## src/rtl/uart_cmd_decoder_if.sv

```systemverilog
// UART RX unload handshake between the receive buffer (master) and the command decoder (slave).
interface uart_cmd_decoder_if;
  logic [7:0] rxdata;
  logic       rxempty;
  logic       uld_rx_data;

  modport master (output rxdata, output rxempty, input uld_rx_data);
  modport slave  (input rxdata, input rxempty, output uld_rx_data);
endinterface

```

## src/rtl/uart_cmd_decoder.sv

```systemverilog
// Parses 1- and 2-byte host commands from the UART RX buffer into trigger mask,
// sample divider and one-cycle arm/status/error pulses.
module uart_cmd_decoder #(
  parameter int unsigned TIMEOUT_CYCLES = 50000000,
  parameter logic [2:0]  MASK_DEFAULT   = 3'b111
) (
  input  logic                clk,
  input  logic                rst,
  uart_cmd_decoder_if.slave   uart,
  output logic [2:0]          triggerBlock_Mask,
  output logic [7:0]          sample_div,
  output logic                capture_arm,
  output logic                status_req,
  output logic                cmd_error,
  output logic [2:0]          state_debug
);

  localparam int CNT_W = (TIMEOUT_CYCLES > 32'd1) ? $clog2(TIMEOUT_CYCLES) : 1;
  localparam logic [CNT_W-1:0] CNT_LAST = CNT_W'(TIMEOUT_CYCLES - 32'd1);
  localparam logic [CNT_W-1:0] CNT_MAX  = {CNT_W{1'b1}};
  localparam logic [CNT_W-1:0] CNT_ONE  = CNT_W'(1);

  localparam logic [7:0] OP_MASK   = 8'h4D;
  localparam logic [7:0] OP_DIV    = 8'h44;
  localparam logic [7:0] OP_ARM    = 8'h52;
  localparam logic [7:0] OP_STATUS = 8'h3F;

  typedef enum logic [2:0] {
    IDLE      = 3'd0,
    FETCH_OP  = 3'd1,
    CAPT_OP   = 3'd2,
    WAIT_ARG  = 3'd3,
    FETCH_ARG = 3'd4,
    CAPT_ARG  = 3'd5,
    EXEC      = 3'd6,
    DRAIN     = 3'd7
  } state_t;

  state_t           state_r;
  logic [7:0]       op_r;
  logic [7:0]       arg_r;
  logic [CNT_W-1:0] cnt_r;
  logic             empty_seen_r;
  logic             uld_r;
  logic [2:0]       mask_r;
  logic [7:0]       div_r;
  logic             arm_r;
  logic             status_r;
  logic             err_r;

  // Command FSM with all outputs registered; pulses default low each cycle.
  always_ff @(posedge clk or negedge rst) begin
    if (!rst) begin
      state_r      <= IDLE;
      op_r         <= 8'h00;
      arg_r        <= 8'h00;
      cnt_r        <= {CNT_W{1'b0}};
      empty_seen_r <= 1'b0;
      uld_r        <= 1'b0;
      mask_r       <= MASK_DEFAULT;
      div_r        <= 8'h00;
      arm_r        <= 1'b0;
      status_r     <= 1'b0;
      err_r        <= 1'b0;
    end else begin
      uld_r    <= 1'b0;
      arm_r    <= 1'b0;
      status_r <= 1'b0;
      err_r    <= 1'b0;
      case (state_r)
        IDLE: begin
          if (!uart.rxempty) begin
            state_r <= FETCH_OP;
            uld_r   <= 1'b1;
          end else begin
            state_r <= IDLE;
          end
        end
        FETCH_OP: state_r <= CAPT_OP;
        CAPT_OP: begin
          op_r <= uart.rxdata;
          case (uart.rxdata)
            OP_ARM, OP_STATUS: state_r <= EXEC;
            OP_MASK, OP_DIV: begin
              state_r      <= WAIT_ARG;
              cnt_r        <= {CNT_W{1'b0}};
              empty_seen_r <= 1'b0;
            end
            default: begin
              err_r   <= 1'b1;
              state_r <= DRAIN;
            end
          endcase
        end
        // The opcode byte must be seen gone (rxempty=1) before the next byte counts as the argument.
        WAIT_ARG: begin
          if (empty_seen_r && !uart.rxempty) begin
            state_r <= FETCH_ARG;
            uld_r   <= 1'b1;
            cnt_r   <= {CNT_W{1'b0}};
          end else if (cnt_r == CNT_LAST) begin
            err_r   <= 1'b1;
            state_r <= IDLE;
            cnt_r   <= {CNT_W{1'b0}};
          end else begin
            if (uart.rxempty) begin
              empty_seen_r <= 1'b1;
            end else begin
              empty_seen_r <= empty_seen_r;
            end
            if (cnt_r != CNT_MAX) begin
              cnt_r <= cnt_r + CNT_ONE;
            end else begin
              cnt_r <= cnt_r;
            end
          end
        end
        FETCH_ARG: state_r <= CAPT_ARG;
        CAPT_ARG: begin
          arg_r   <= uart.rxdata;
          state_r <= EXEC;
        end
        EXEC: begin
          case (op_r)
            OP_MASK:   mask_r   <= arg_r[2:0];
            OP_DIV:    div_r    <= arg_r;
            OP_ARM:    arm_r    <= 1'b1;
            OP_STATUS: status_r <= 1'b1;
            default:   err_r    <= 1'b1;
          endcase
          state_r <= DRAIN;
        end
        DRAIN: begin
          if (uart.rxempty) begin
            state_r <= IDLE;
          end else begin
            state_r <= DRAIN;
          end
        end
        default: state_r <= IDLE;
      endcase
    end
  end

  assign uart.uld_rx_data  = uld_r;
  assign triggerBlock_Mask = mask_r;
  assign sample_div        = div_r;
  assign capture_arm       = arm_r;
  assign status_req        = status_r;
  assign cmd_error         = err_r;
  assign state_debug       = state_r;

endmodule

```

## src/flat_wrapper.sv

```systemverilog
// flat-port wrapper written by rule: the top's interface ports become plain ports
module uart_cmd_decoder_flat 
#(
  parameter int unsigned TIMEOUT_CYCLES = 50000000,
  parameter logic [2:0]  MASK_DEFAULT   = 3'b111
)
  (clk, rst, triggerBlock_Mask, sample_div, capture_arm, status_req, cmd_error, state_debug, uart_rxdata, uart_rxempty, uart_uld_rx_data);
  uart_cmd_decoder_if uart_i ();
  input  logic clk;
  input  logic rst;
  output logic [2:0] triggerBlock_Mask;
  output logic [7:0] sample_div;
  output logic capture_arm;
  output logic status_req;
  output logic cmd_error;
  output logic [2:0] state_debug;
  input wire logic [$bits(uart_i.rxdata)-1:0] uart_rxdata;
  input wire logic [$bits(uart_i.rxempty)-1:0] uart_rxempty;
  output wire logic [$bits(uart_i.uld_rx_data)-1:0] uart_uld_rx_data;
  assign uart_i.rxdata = uart_rxdata;
  assign uart_i.rxempty = uart_rxempty;
  assign uart_uld_rx_data = uart_i.uld_rx_data;
  uart_cmd_decoder #(.TIMEOUT_CYCLES(TIMEOUT_CYCLES), .MASK_DEFAULT(MASK_DEFAULT)) u_core (.clk(clk), .rst(rst), .uart(uart_i), .triggerBlock_Mask(triggerBlock_Mask), .sample_div(sample_div), .capture_arm(capture_arm), .status_req(status_req), .cmd_error(cmd_error), .state_debug(state_debug));
endmodule
```

## config.mk

```make
export PLATFORM = ihp-sg13g2
export DESIGN_NAME = uart_cmd_decoder_flat
export DESIGN_NICKNAME = d
export VERILOG_FILES = /design/src/rtl/uart_cmd_decoder_if.sv /design/src/rtl/uart_cmd_decoder.sv /design/src/flat_wrapper.sv
export SDC_FILE = /design/constraint.sdc
export NUM_CORES = 1
export LEC_CHECK = 0
export BUFFER_PORTS_ARGS = -buffer_cell sg13g2_buf_1
export CAP_MARGIN = 10
export CORE_MARGIN = 20
export CORE_UTILIZATION = 32
export CTS_BUF_LIST = sg13g2_buf_8
export DETAILED_ROUTE_END_ITERATION = 7
export PLACE_DENSITY = 0.48
export SETUP_SLACK_MARGIN = 0.1
export SYNTH_ARGS = -nofsm -noshare
export SYNTH_HDL_FRONTEND = slang
export SYNTH_SLANG_ARGS = --single-unit
```

## constraint.sdc

```tcl
create_clock -name clk -period 2.7 [get_ports clk]
set_input_delay 0.135 -clock clk [delete_from_list [all_inputs] [get_ports clk]]
set_output_delay 0.135 -clock clk [all_outputs]
set_load 0.02 [all_outputs]
```

==> flow_metrics.env, run 1 <==
export IMPL_n_antenna_cell=0
export IMPL_cp_arrival_ns=1.94
export IMPL_ctsHoldBuffers=0
export IMPL_startpoint_type="register"
export IMPL_clockBufferDepth=2
export IMPL_synthCells=327
export IMPL_ant_nets=0
export IMPL_synth_xor_xnor_area_share=0.005150
export IMPL_n_tap_cell=0
export IMPL_rsz0062_at_grt="no"
export IMPL_track_usage=0.05152
export IMPL_p_leak_nw=694.5
export IMPL_synth_comb_area_leader="simple AND/OR/NAND/NOR gates"
export IMPL_synth_common_cells="dfrbpq_1, a21oi_1, o21ai_1"
export IMPL_synth_most_common_cell="dfrbpq_1"
export IMPL_cts_buffers=17
export IMPL_die_y_um=172.7
export IMPL_gp_congestion=0.4658
export IMPL_clockRootBuffer="buf_8"
export IMPL_wl_per_cell_um=27.47
export IMPL_synth_mux_area_frac=0.07081
export IMPL_h_tree_depth=4
export IMPL_setup_tns_ns=0
export IMPL_start_util=0.3311
export IMPL_via_per_inst=6.597
export IMPL_ir_worst_vdd_uv=2281
export IMPL_seqCellArea_mm2=0.002988
export IMPL_slew_viol_final=0
export IMPL_slew_headroom=0.8512
export IMPL_syn_area_per_cell_um2=17.24
export IMPL_cts_resized=0
export IMPL_core_rowCount=34
export IMPL_synthTopCellsByArea="dfrbpq_1, mux2_1, a21oi_1"
export IMPL_synth_cell_types=28
export IMPL_synth_compound_area_frac=0.1271
export IMPL_syn_to_final_growth_pct=11.94
export IMPL_hp_class="primary input to register"
export IMPL_layout_min_cycle_time_ns=1.860
export IMPL_core_mm2=0.01703
export IMPL_synth_top_area_frac=0.5301
export IMPL_cap_violations=0
export IMPL_nNetsFinal=395
export IMPL_multiInputGateArea_mm2=0.002410
export IMPL_yosys_warnings=1
export IMPL_synth_simple_area_share=0.2244
export IMPL_post_route_period_util=0.6889
export IMPL_postCtsSetupBuffers=0
export IMPL_final_util=0.3706
export IMPL_critPathKind="register to register"
export IMPL_final_hold_viol_count=0
export IMPL_cts_sinks=61
export IMPL_io_pins=29
export IMPL_netlist_area_mm2=0.005637
export IMPL_tightest_slew_ns=0.3730
export IMPL_grt_pass1_vias=2675
export IMPL_drtIter0Drc=144
export IMPL_path_clk_slew_ns=0.03
export IMPL_grt_max_degree=17
export IMPL_dp_hpwl_um=7868
export IMPL_grt_overflow=0
export IMPL_timing_fmax_mhz=537.6
export IMPL_yosys_most_used_dff="dfrbpq_1"
export IMPL_outcome="finished, violations left"
export IMPL_vias=2540
export IMPL_path_max_fanout=8
export IMPL_die_x_um=172.7
export IMPL_syn_nets=338
export IMPL_die_area_mm2=0.02983
export IMPL_io_buffers=28
export IMPL_wirelength_um=10580
export IMPL_synth_seq_cells=61
export IMPL_p_per_area_mw_per_mm2=445.0
export IMPL_clk_latency_ns=0.22
export IMPL_drc=0
export IMPL_firstDrtPassIters=4
export IMPL_fin_skew_ns=0.004178
export IMPL_grt_pass1_wl_um=16960
export IMPL_finalSetupViolCount=0
export IMPL_cts_tree="done"
export IMPL_fillers=1096
export IMPL_violations="max-fanout violations"
export IMPL_drv_fanout=1
export IMPL_yosysSeqAreaShare=0.5301
export IMPL_antenna_found_initial=0
export IMPL_critical_path_endpoint_type="register"
export IMPL_drive_gt1_frac=0.05714
export IMPL_crit_required_ns=2.78
export IMPL_synth_area_leader_cell="dfrbpq_1"
kinds of logic after synthesis:
logic type      after synthesis
flops                        61
compound gates               73
mux                          22
xor+xnor                      2
buf+inv                      35
simple gates                134
report_power, final:
| group | total (mW) | internal [mW] | switching (mW) |
|---|---|---|---|
| Clock | 0.720 | 0.460 | 0.260 |
| Sequential | 1.61 | 1.51 | 0.0980 |
| Combinational | 0.478 | 0.215 | 0.263 |
worst max-delay path: stages (launching register included):
cell      delay [ns]
dfrbpq_1        0.22
nand4_1         0.34
nor2_2          0.16
nand4_1         0.33
and2_1          0.19
buf_1           0.15
buf_1           0.18
o21ai_1         0.07
a22oi_1         0.09
layer usage:
layer	routed length [um]	track usage
Metal5	0	0
Metal4	202	0
Metal3	5098	0.08775
Metal2	5274	0.1219
placed cells by master, fill, tap and decap left out:
cell type	netlist	routed
buf_1	10	50
nand3_1	15	15
o21ai_1	26	26
buf_2	1	2
a21o_1	9	9
nand2b_1	9	9
nor4_1	6	6
nand3b_1	4	4
nor2b_1	6	6
a22oi_1	12	12
or2_1	6	6
nor2_2	1	1
dfrbpq_1	61	61
or4_1	1	1
nor4_2	1	1
and4_1	6	6
xnor2_1	2	2
nor3_1	11	11
and2_2	1	1
nor2_1	16	16
buf_8	0	17
a21oi_1	26	26
and2_1	9	9
mux2_1	22	22
nand4_1	13	13
nand2_1	24	24
inv_1	21	24
and3_1	5	5
cell type report:
class | count | area share
repair buffers | 52 | 0.06038
multi-input cells | 231 | 0.3818
clock inverters | 3 | 0.002588
flip-flops and latches | 61 | 0.4735
inverters | 21 | 0.01811
clock buffers | 17 | 0.06354
registers in the layout (all words and copies together) (netlist names):
signal	cells
u_core.sample_div	8
u_core.triggerBlock_Mask	3
u_core.cnt_r	26
u_core.op_r	8
u_core.capture_arm	1
u_core.cmd_error	1
u_core.empty_seen_r	1
u_core.state_debug	3
u_core.uart.uld_rx_data	1
u_core.status_req	1
u_core.arg_r	8
metrics by stage:
step                setup slack (ns)  power (mW)  instances  area [um^2]  hold slack (ns)
finish                        0.8399       2.808        385         6310           0.1206
global route                  0.6621       2.937        385         6310           0.1215
detailed placement            0.8724       2.102        365         5893           0.2777
floorplan                      1.368       1.944        327         5637           0.1937
global placement              0.8763       2.103        365         5893           0.2728
CTS                           0.8360       2.835        385         6310           0.1064
worst paths after layout:
kind / from / slack (ns) / endpoint / cells past startpoint
worst max-delay path: u_core.cnt_r[12] / 0.84 / u_core.cnt_r[22] / 8
worst min-delay path: uart_rxempty / 0.12 / u_core.uart.uld_rx_data / 2
worst max register to register: u_core.cnt_r[12] / 0.84 / u_core.cnt_r[22] / 8
worst min register to register: u_core.triggerBlock_Mask[2] / 0.28 / u_core.triggerBlock_Mask[2] / 2
max in group asynchronous: rst / 1.79 / u_core.arg_r[5] / 4
min in group asynchronous: rst / 0.25 / u_core.cnt_r[9] / 1
No activity file was read; power rests on OpenSTA's default activity.
==> run 2: changes to the inputs <==
ABC_AREA = 1   (was not set)
PLACE_DENSITY = 0.5   (was 0.48)
clock period = 1.65 ns   (was 2.7 ns; I/O delays follow)
==> run 2 against run 1 <==
The run still ends with max-fanout violations unresolved. Count of clock-buffer cells in the layout unchanged. Synthesized area fell by 2.2%. Routed wire length is 4.6% lower. Fmax grew 16%. Cell count is 20% higher. Largest power group unchanged.
==> flow_metrics.env, run 2 <==
export IMPL_n_antenna_cell=0
export IMPL_synth_comb_area_leader="simple AND/OR/NAND/NOR gates"
export IMPL_die_x_um=171.2
export IMPL_synth_area_leader_cell="dfrbpq_1"
export IMPL_core_mm2=0.01684
export IMPL_drive_gt1_frac=0.1663
export IMPL_crit_required_ns=1.76
export IMPL_grt_pass1_vias=2650
export IMPL_dp_hpwl_um=7447
export IMPL_synth_simple_area_share=0.2979
export IMPL_startpoint_type="register"
export IMPL_hp_class="primary input to register"
export IMPL_path_delay_family="simple AND/OR/NAND/NOR gates"
export IMPL_nNetsFinal=473
export IMPL_path_clk_slew_ns=0.03
export IMPL_min_from="uart_rxdata[3]"
export IMPL_final_hold_viol_count=0
export IMPL_metal4WireLength_um=206
export IMPL_cts_buffers=17
export IMPL_via_per_inst=5.577
export IMPL_pwr_share_seq=0.546
export IMPL_p_comb_frac=0.209
export IMPL_final_util=0.4019
export IMPL_grt_max_degree=17
export IMPL_p_int_mw=3.649
export IMPL_syn_nets=378
export IMPL_vias=2582
export IMPL_violations="max-fanout violations"
export IMPL_io_buffers=28
export IMPL_fin_skew_ns=0.007829
export IMPL_critPathKind="register to register"
export IMPL_ir_worst_vdd_uv=11660
export IMPL_synth_xor_xnor_area_share=0.002633
export IMPL_core_rowCount=34
export IMPL_yosys_warnings=1
export IMPL_finalSetupViolCount=0
export IMPL_place_ws_ns=-0.002892
export IMPL_ctsHoldBuffers=0
export IMPL_fin_ws_ns=0.04170
export IMPL_synth_common_cells="nand2_1, dfrbpq_1, inv_1"
export IMPL_cp_arrival_ns=1.72
export IMPL_cp_slowest_cell="dfrbpq_2"
export IMPL_syn_to_final_growth_pct=22.78
export IMPL_netlist_area_mm2=0.005512
export IMPL_post_route_period_util=0.9747
export IMPL_gp_congestion=0.4815
export IMPL_grt_overflow=0
export IMPL_antenna_found_initial=0
export IMPL_die_y_um=171.2
export IMPL_ant_nets=0
export IMPL_layout_common_cells="buf_1, nand2_1, inv_1, dfrbpq_1, nand2_2"
export IMPL_sw_frac_of_total=0.2316
export IMPL_n_tap_cell=0
export IMPL_synth_compound_area_frac=0.06517
export IMPL_io_pins=29
export IMPL_critical_path_max_stage_delay_ns=0.19
export IMPL_yosys_most_used_dff="dfrbpq_1"
export IMPL_crit_buf_inv=2
export IMPL_synthCells=367
export IMPL_layout_commonest_cell="buf_1"
export IMPL_track_usage=0.04968
export IMPL_routed_wl_metal3_um=4357
export IMPL_synth_most_common_cell="nand2_1"
export IMPL_r2r_start="u_core.cnt_r[0]"
export IMPL_die_area_mm2=0.02932
export IMPL_firstDrtPassIters=4
export IMPL_tightest_slew_ns=0.2532
export IMPL_clockRootBuffer="buf_8"
export IMPL_largest_register_ff_count=26
export IMPL_crit_start="u_core.cnt_r[0]"
export IMPL_synth_seq_cells=61
export IMPL_cp_cell_sequence="nand3_1 -> nor3_2 -> nand4_1 -> nor3_2 -> nand4_1 -> buf_1 -> buf_2 -> nor2_2 -> nand3_1 -> o21ai_1 -> nand2_1 -> nand2_1"
export IMPL_path_max_fanout=4
export IMPL_regMostFlops="u_core.cnt_r"
export IMPL_wl_per_cell_um=21.79
export IMPL_grt_pass1_wl_um=16130
export IMPL_drc=0
export IMPL_layout_min_cycle_time_ns=1.608
export IMPL_slew_viol_final=0
export IMPL_slew_headroom=0.8990
export IMPL_timing_fmax_mhz=621.8
export IMPL_synth_top_area_frac=0.5421
export IMPL_yosysSeqAreaShare=0.5421
export IMPL_syn_area_per_cell_um2=15.02
export IMPL_h_tree_depth=4
export IMPL_wirelength_um=10090
export IMPL_p_switching_mw=1.100
export IMPL_drtIter0Drc=69
export IMPL_cts_tree="done"
export IMPL_synth_mux_area_frac=0.02304
export IMPL_start_util=0.3273
export IMPL_p_per_area_mw_per_mm2=701.9
export IMPL_p_leak_nw=657.4
export IMPL_clockBufferDepth=2
export IMPL_wl_metal2_um=5524
export IMPL_drv_fanout=1
export IMPL_cts_sinks=61
export IMPL_synth_cell_types=23
export IMPL_cap_violations=0
export IMPL_critical_path_endpoint_type="register"
export IMPL_pwr_share_clk=0.245
export IMPL_synthTopCellsByArea="dfrbpq_1, nand2_1, inv_1"
export IMPL_clk_latency_ns=0.23
export IMPL_outcome="finished, violations left"
export IMPL_rsz0062_at_grt="yes"
run 2: cell types whose count changed after synthesis, sizes merged, moves of 9 or more:
cell   change
a21oi     -14
a22oi     -11
and2       -9
inv       +35
mux2      -15
nand2     +81
nand3     +18
run 2: kinds of logic after synthesis:
family | after synthesis
AOI/OAI and AO/OA | 39
xor gates and xnor gates | 1
buffers and inverters | 62
DFF | 61
muxes | 7
and+or+nand+nor | 197
run 2: stage by stage:
stage | power [mW] | hold slack (ns) | cell area [um^2] | setup TNS (ns) | std cells
after detailed placement | 3.348 | 0.2694 | 5891 | -0.002892 | 421
after floorplan | 3.101 | 0.1795 | 5521 | 0 | 367
after global placement | 3.336 | 0.2652 | 5891 | 0 | 421
after global routing | 4.984 | 0.09260 | 6768 | -3.449 | 463
final | 4.750 | 0.08339 | 6768 | 0 | 463
after CTS | 4.612 | 0.07093 | 6479 | 0 | 455
run 2: worst paths after layout:
kind	to	slack, ns	depth (start not counted)
worst max-delay path	u_core.cnt_r[23]	0.04	12
worst min-delay path	u_core.arg_r[3]	0.08	3
worst max register to register	u_core.cnt_r[23]	0.04	12
worst min register to register	u_core.triggerBlock_Mask[0]	0.27	1
max in group asynchronous	u_core.arg_r[5]	0.99	3
min in group asynchronous	u_core.cnt_r[6]	0.20	1
run 2: final cells by class:
cell class	count	area (um^2)
Clock buffer	17	401.0
Inverter	56	304.8
Timing Repair Buffer	82	771.1
Clock inverter	3	16.33
Multi-Input combinational cell	244	2283
Sequential cell	61	2992
Fill cell	1091	10070
run 2: worst min-delay path, stage by stage:
cell and delay (ns):
buf_1 0.07, inv_1 0.06, o21ai_1 0.06
run 2: metal layers:
layer | global-route usage | share of wire | vias to the layer above
Metal1 | - | - | 1428
Metal2 | 0.1238 | 0.55 | 1113
Metal3 | 0.07989 | 0.43 | 41
Metal4 | 0 | 0.020 | 0
Metal5 | 0 | 0 | -
run 2: power by group through the flow:
stage	clock network (mW)	registers (mW)	logic (mW)
2_1_floorplan	0	2.63	0.474
3_3_place_gp	0	2.61	0.730
3_5_place_dp	0	2.61	0.733
4_1_cts	1.19	2.59	0.827
5_1_grt	1.26	2.62	1.11
6_report	1.17	2.59	0.992
run 2: timing repair:
| item | CTS | global route |
|---|---|---|
| cloned | 0 | 0 |
| pin swaps | 1 | 6 |
| resized for setup | 16 | 35 |
| hold endpoints to repair | 0 | 0 |
| setup buffers | 14 | 8 |
| setup endpoints to repair | 26 | 27 |
==> run 3: changes to the inputs <==
clock period = 1.3 ns   (was 1.65 ns; I/O delays follow)
==> run 3 against run 2 <==
The run ends with max-fanout violations, negative setup slack unresolved. Sequential cell count stayed put. Non-clock buffer count grew 43. Die area stayed put. Setup slack lost 0.36 ns. Via count up 6.9%. Clock skew down 0.0019 ns. Core utilization rose by 1.3 points. Design area up 3.3%. Critical endpoint is now u_core.cnt_r[9]. Largest power group unchanged.
==> flow_metrics.env, run 3 (same netlist as run 2, synthesis figures left out) <==
export IMPL_outcome="finished, violations left"
export IMPL_violations="max-fanout violations, negative setup slack"
export IMPL_path_max_fanout=6
export IMPL_ant_nets=0
export IMPL_dp_hpwl_um=7865
export IMPL_clk_latency_ns=0.23
export IMPL_drtIter0Drc=94
export IMPL_core_mm2=0.01684
export IMPL_p_leak_nw=637.1
export IMPL_n_antenna_cell=0
export IMPL_p_per_area_mw_per_mm2=851.0
export IMPL_critical_path_max_stage_delay_ns=0.18
export IMPL_grt_pass1_vias=2868
export IMPL_crit_buf_inv=2
export IMPL_fin_ws_ns=-0.3152
export IMPL_r2r_start="u_core.cnt_r[2]"
export IMPL_path_clk_slew_ns=0.03
export IMPL_n_tap_cell=0
export IMPL_final_hold_viol_count=0
export IMPL_seqCellArea_mm2=0.002992
export IMPL_layout_min_cycle_time_ns=1.615
export IMPL_syn_to_final_growth_pct=26.86
export IMPL_cp_depth=12
export IMPL_cap_violations=0
export IMPL_cts_tree="done"
export IMPL_drv_fanout=1
export IMPL_setup_tns_ns=-7.587
export IMPL_core_rowCount=34
export IMPL_regMostFlops="u_core.cnt_r"
export IMPL_r2r_end="u_core.cnt_r[9]"
export IMPL_ir_worst_vdd_uv=6513
export IMPL_gp_congestion=0.4828
export IMPL_slew_headroom=0.9036
export IMPL_vias=2759
export IMPL_hp_class="primary input to register"
export IMPL_firstDrtPassIters=4
export IMPL_via_per_inst=5.326
export IMPL_fillers=1097
export IMPL_grt_max_degree=17
export IMPL_min_from="uart_rxdata[4]"
export IMPL_io_buffers=28
export IMPL_cp_slowest_cell="dfrbpq_1"
export IMPL_largest_register_ff_count=26
export IMPL_cts_buffers=17
export IMPL_die_y_um=171.2
export IMPL_reg2reg_depth=12
export IMPL_post_route_period_util=1.242
export IMPL_endpoint="u_core.cnt_r[9]"
export IMPL_finalSetupViolCount=30
export IMPL_cts_sinks=61
export IMPL_final_cells=518
export IMPL_h_tree_depth=4
export IMPL_die_area_mm2=0.02932
export IMPL_wirelength_um=10410
export IMPL_layout_commonest_cell="buf_1"
export IMPL_fin_skew_ns=0.005965
export IMPL_tightest_slew_ns=0.2417
export IMPL_timing_fmax_mhz=619.1
export IMPL_antenna_found_initial=0
export IMPL_final_util=0.4152
export IMPL_grt_overflow=0
export IMPL_drc=0
export IMPL_slew_viol_final=0
export IMPL_path_delay_family="simple AND/OR/NAND/NOR gates"
export IMPL_crit_start="u_core.cnt_r[2]"
export IMPL_grt_pass1_wl_um=17060
export IMPL_io_pins=29
export IMPL_critPathKind="register to register"
export IMPL_cp_cell_sequence="nand3_1 -> nor3_2 -> nand4_1 -> nor3_2 -> nand4_1 -> nor3_2 -> nand4_1 -> nand2_2 -> buf_1 -> buf_8 -> nand2_1 -> nand2_1"
export IMPL_clockBufferDepth=2
export IMPL_drive_gt1_frac=0.1197
export IMPL_track_usage=0.05238
export IMPL_crit_required_ns=1.41
export IMPL_nNetsFinal=516
export IMPL_clockRootBuffer="buf_8"
export IMPL_critical_path_endpoint_type="register"
export IMPL_cp_arrival_ns=1.73
export IMPL_die_x_um=171.2
export IMPL_layout_common_cells="buf_1, nand2_1, inv_1"
export IMPL_rsz0062_at_grt="yes"
export IMPL_multiInputGateArea_mm2=0.002197
export IMPL_place_inst=471
export IMPL_reg2reg_slack_ns=-0.32
export IMPL_wl_per_cell_um=20.09
export IMPL_start_util=0.3273
export IMPL_startpoint_type="register"
-- run 3: where the power goes --
group          internal, mW  switching (mW)  total [mW]
Combinational         0.422           0.688        1.11
Clock                 0.984           0.593        1.58
Sequential             3.10           0.158        3.26
-- run 3: worst reg2reg max path, stage by stage (launching register included) --
cell and delay [ns]:
dfrbpq_1 0.18, nand3_1 0.12, nor3_2 0.10, nand4_1 0.17
nor3_2 0.12, nand4_1 0.17, nor3_2 0.12, nand4_1 0.15
nand2_2 0.11, buf_1 0.11, buf_8 0.08, nand2_1 0.04
nand2_1 0.03
-- run 3: worst min-delay path by stage --
stage | endpoint | depth (start not counted) | slack, ns
2_1_floorplan | u_core.arg_r[0] | 0 | 0.16
3_3_place_gp | u_core.triggerBlock_Mask[0] | 1 | 0.26
3_5_place_dp | u_core.triggerBlock_Mask[0] | 1 | 0.27
4_1_cts | u_core.arg_r[4] | 3 | 0.05
5_1_grt | u_core.arg_r[4] | 3 | 0.06
6_report | u_core.arg_r[4] | 3 | 0.06
-- run 3: per-layer routing --
layer | up-vias | GRT usage | wire (um)
Metal1 | 1526 | - | -
Metal3 | 28 | 0.08471 | 4780
Metal5 | - | 0 | 0
Metal4 | 0 | 0 | 215
Metal2 | 1205 | 0.1300 | 5412
-- run 3: final cells by class --
| class | instances | share of cell area |
|---|---|---|
| flip-flops and latches | 61 | 0.4279 |
| clock buffers | 17 | 0.05734 |
| inverters | 56 | 0.04411 |
| repair buffers | 125 | 0.1448 |
| multi-input cells | 244 | 0.3142 |
| clock inverters | 15 | 0.01168 |
-- run 3: timing repair --
| item | CTS | global route |
|---|---|---|
| setup endpoints to repair | 30 | 39 |
| setup buffers | 6 | 9 |
| pin swaps | 2 | 0 |
| hold buffers | 0 | 0 |
| cloned | 0 | 0 |
| gates resized for setup | 12 | 13 |
-- run 3: through the flow --
step	hold slack [ns]	total power [mW]	setup WS, ns	instance area (um^2)
after floorplan	0.1620	3.936	-0.3140	5521
after global placement	0.2637	4.304	-0.2246	6303
after detailed placement	0.2682	4.317	-0.3197	6303
after CTS	0.04737	5.943	-0.3101	6871
after global routing	0.05738	6.242	-0.4665	6993
final	0.06286	5.951	-0.3152	6993
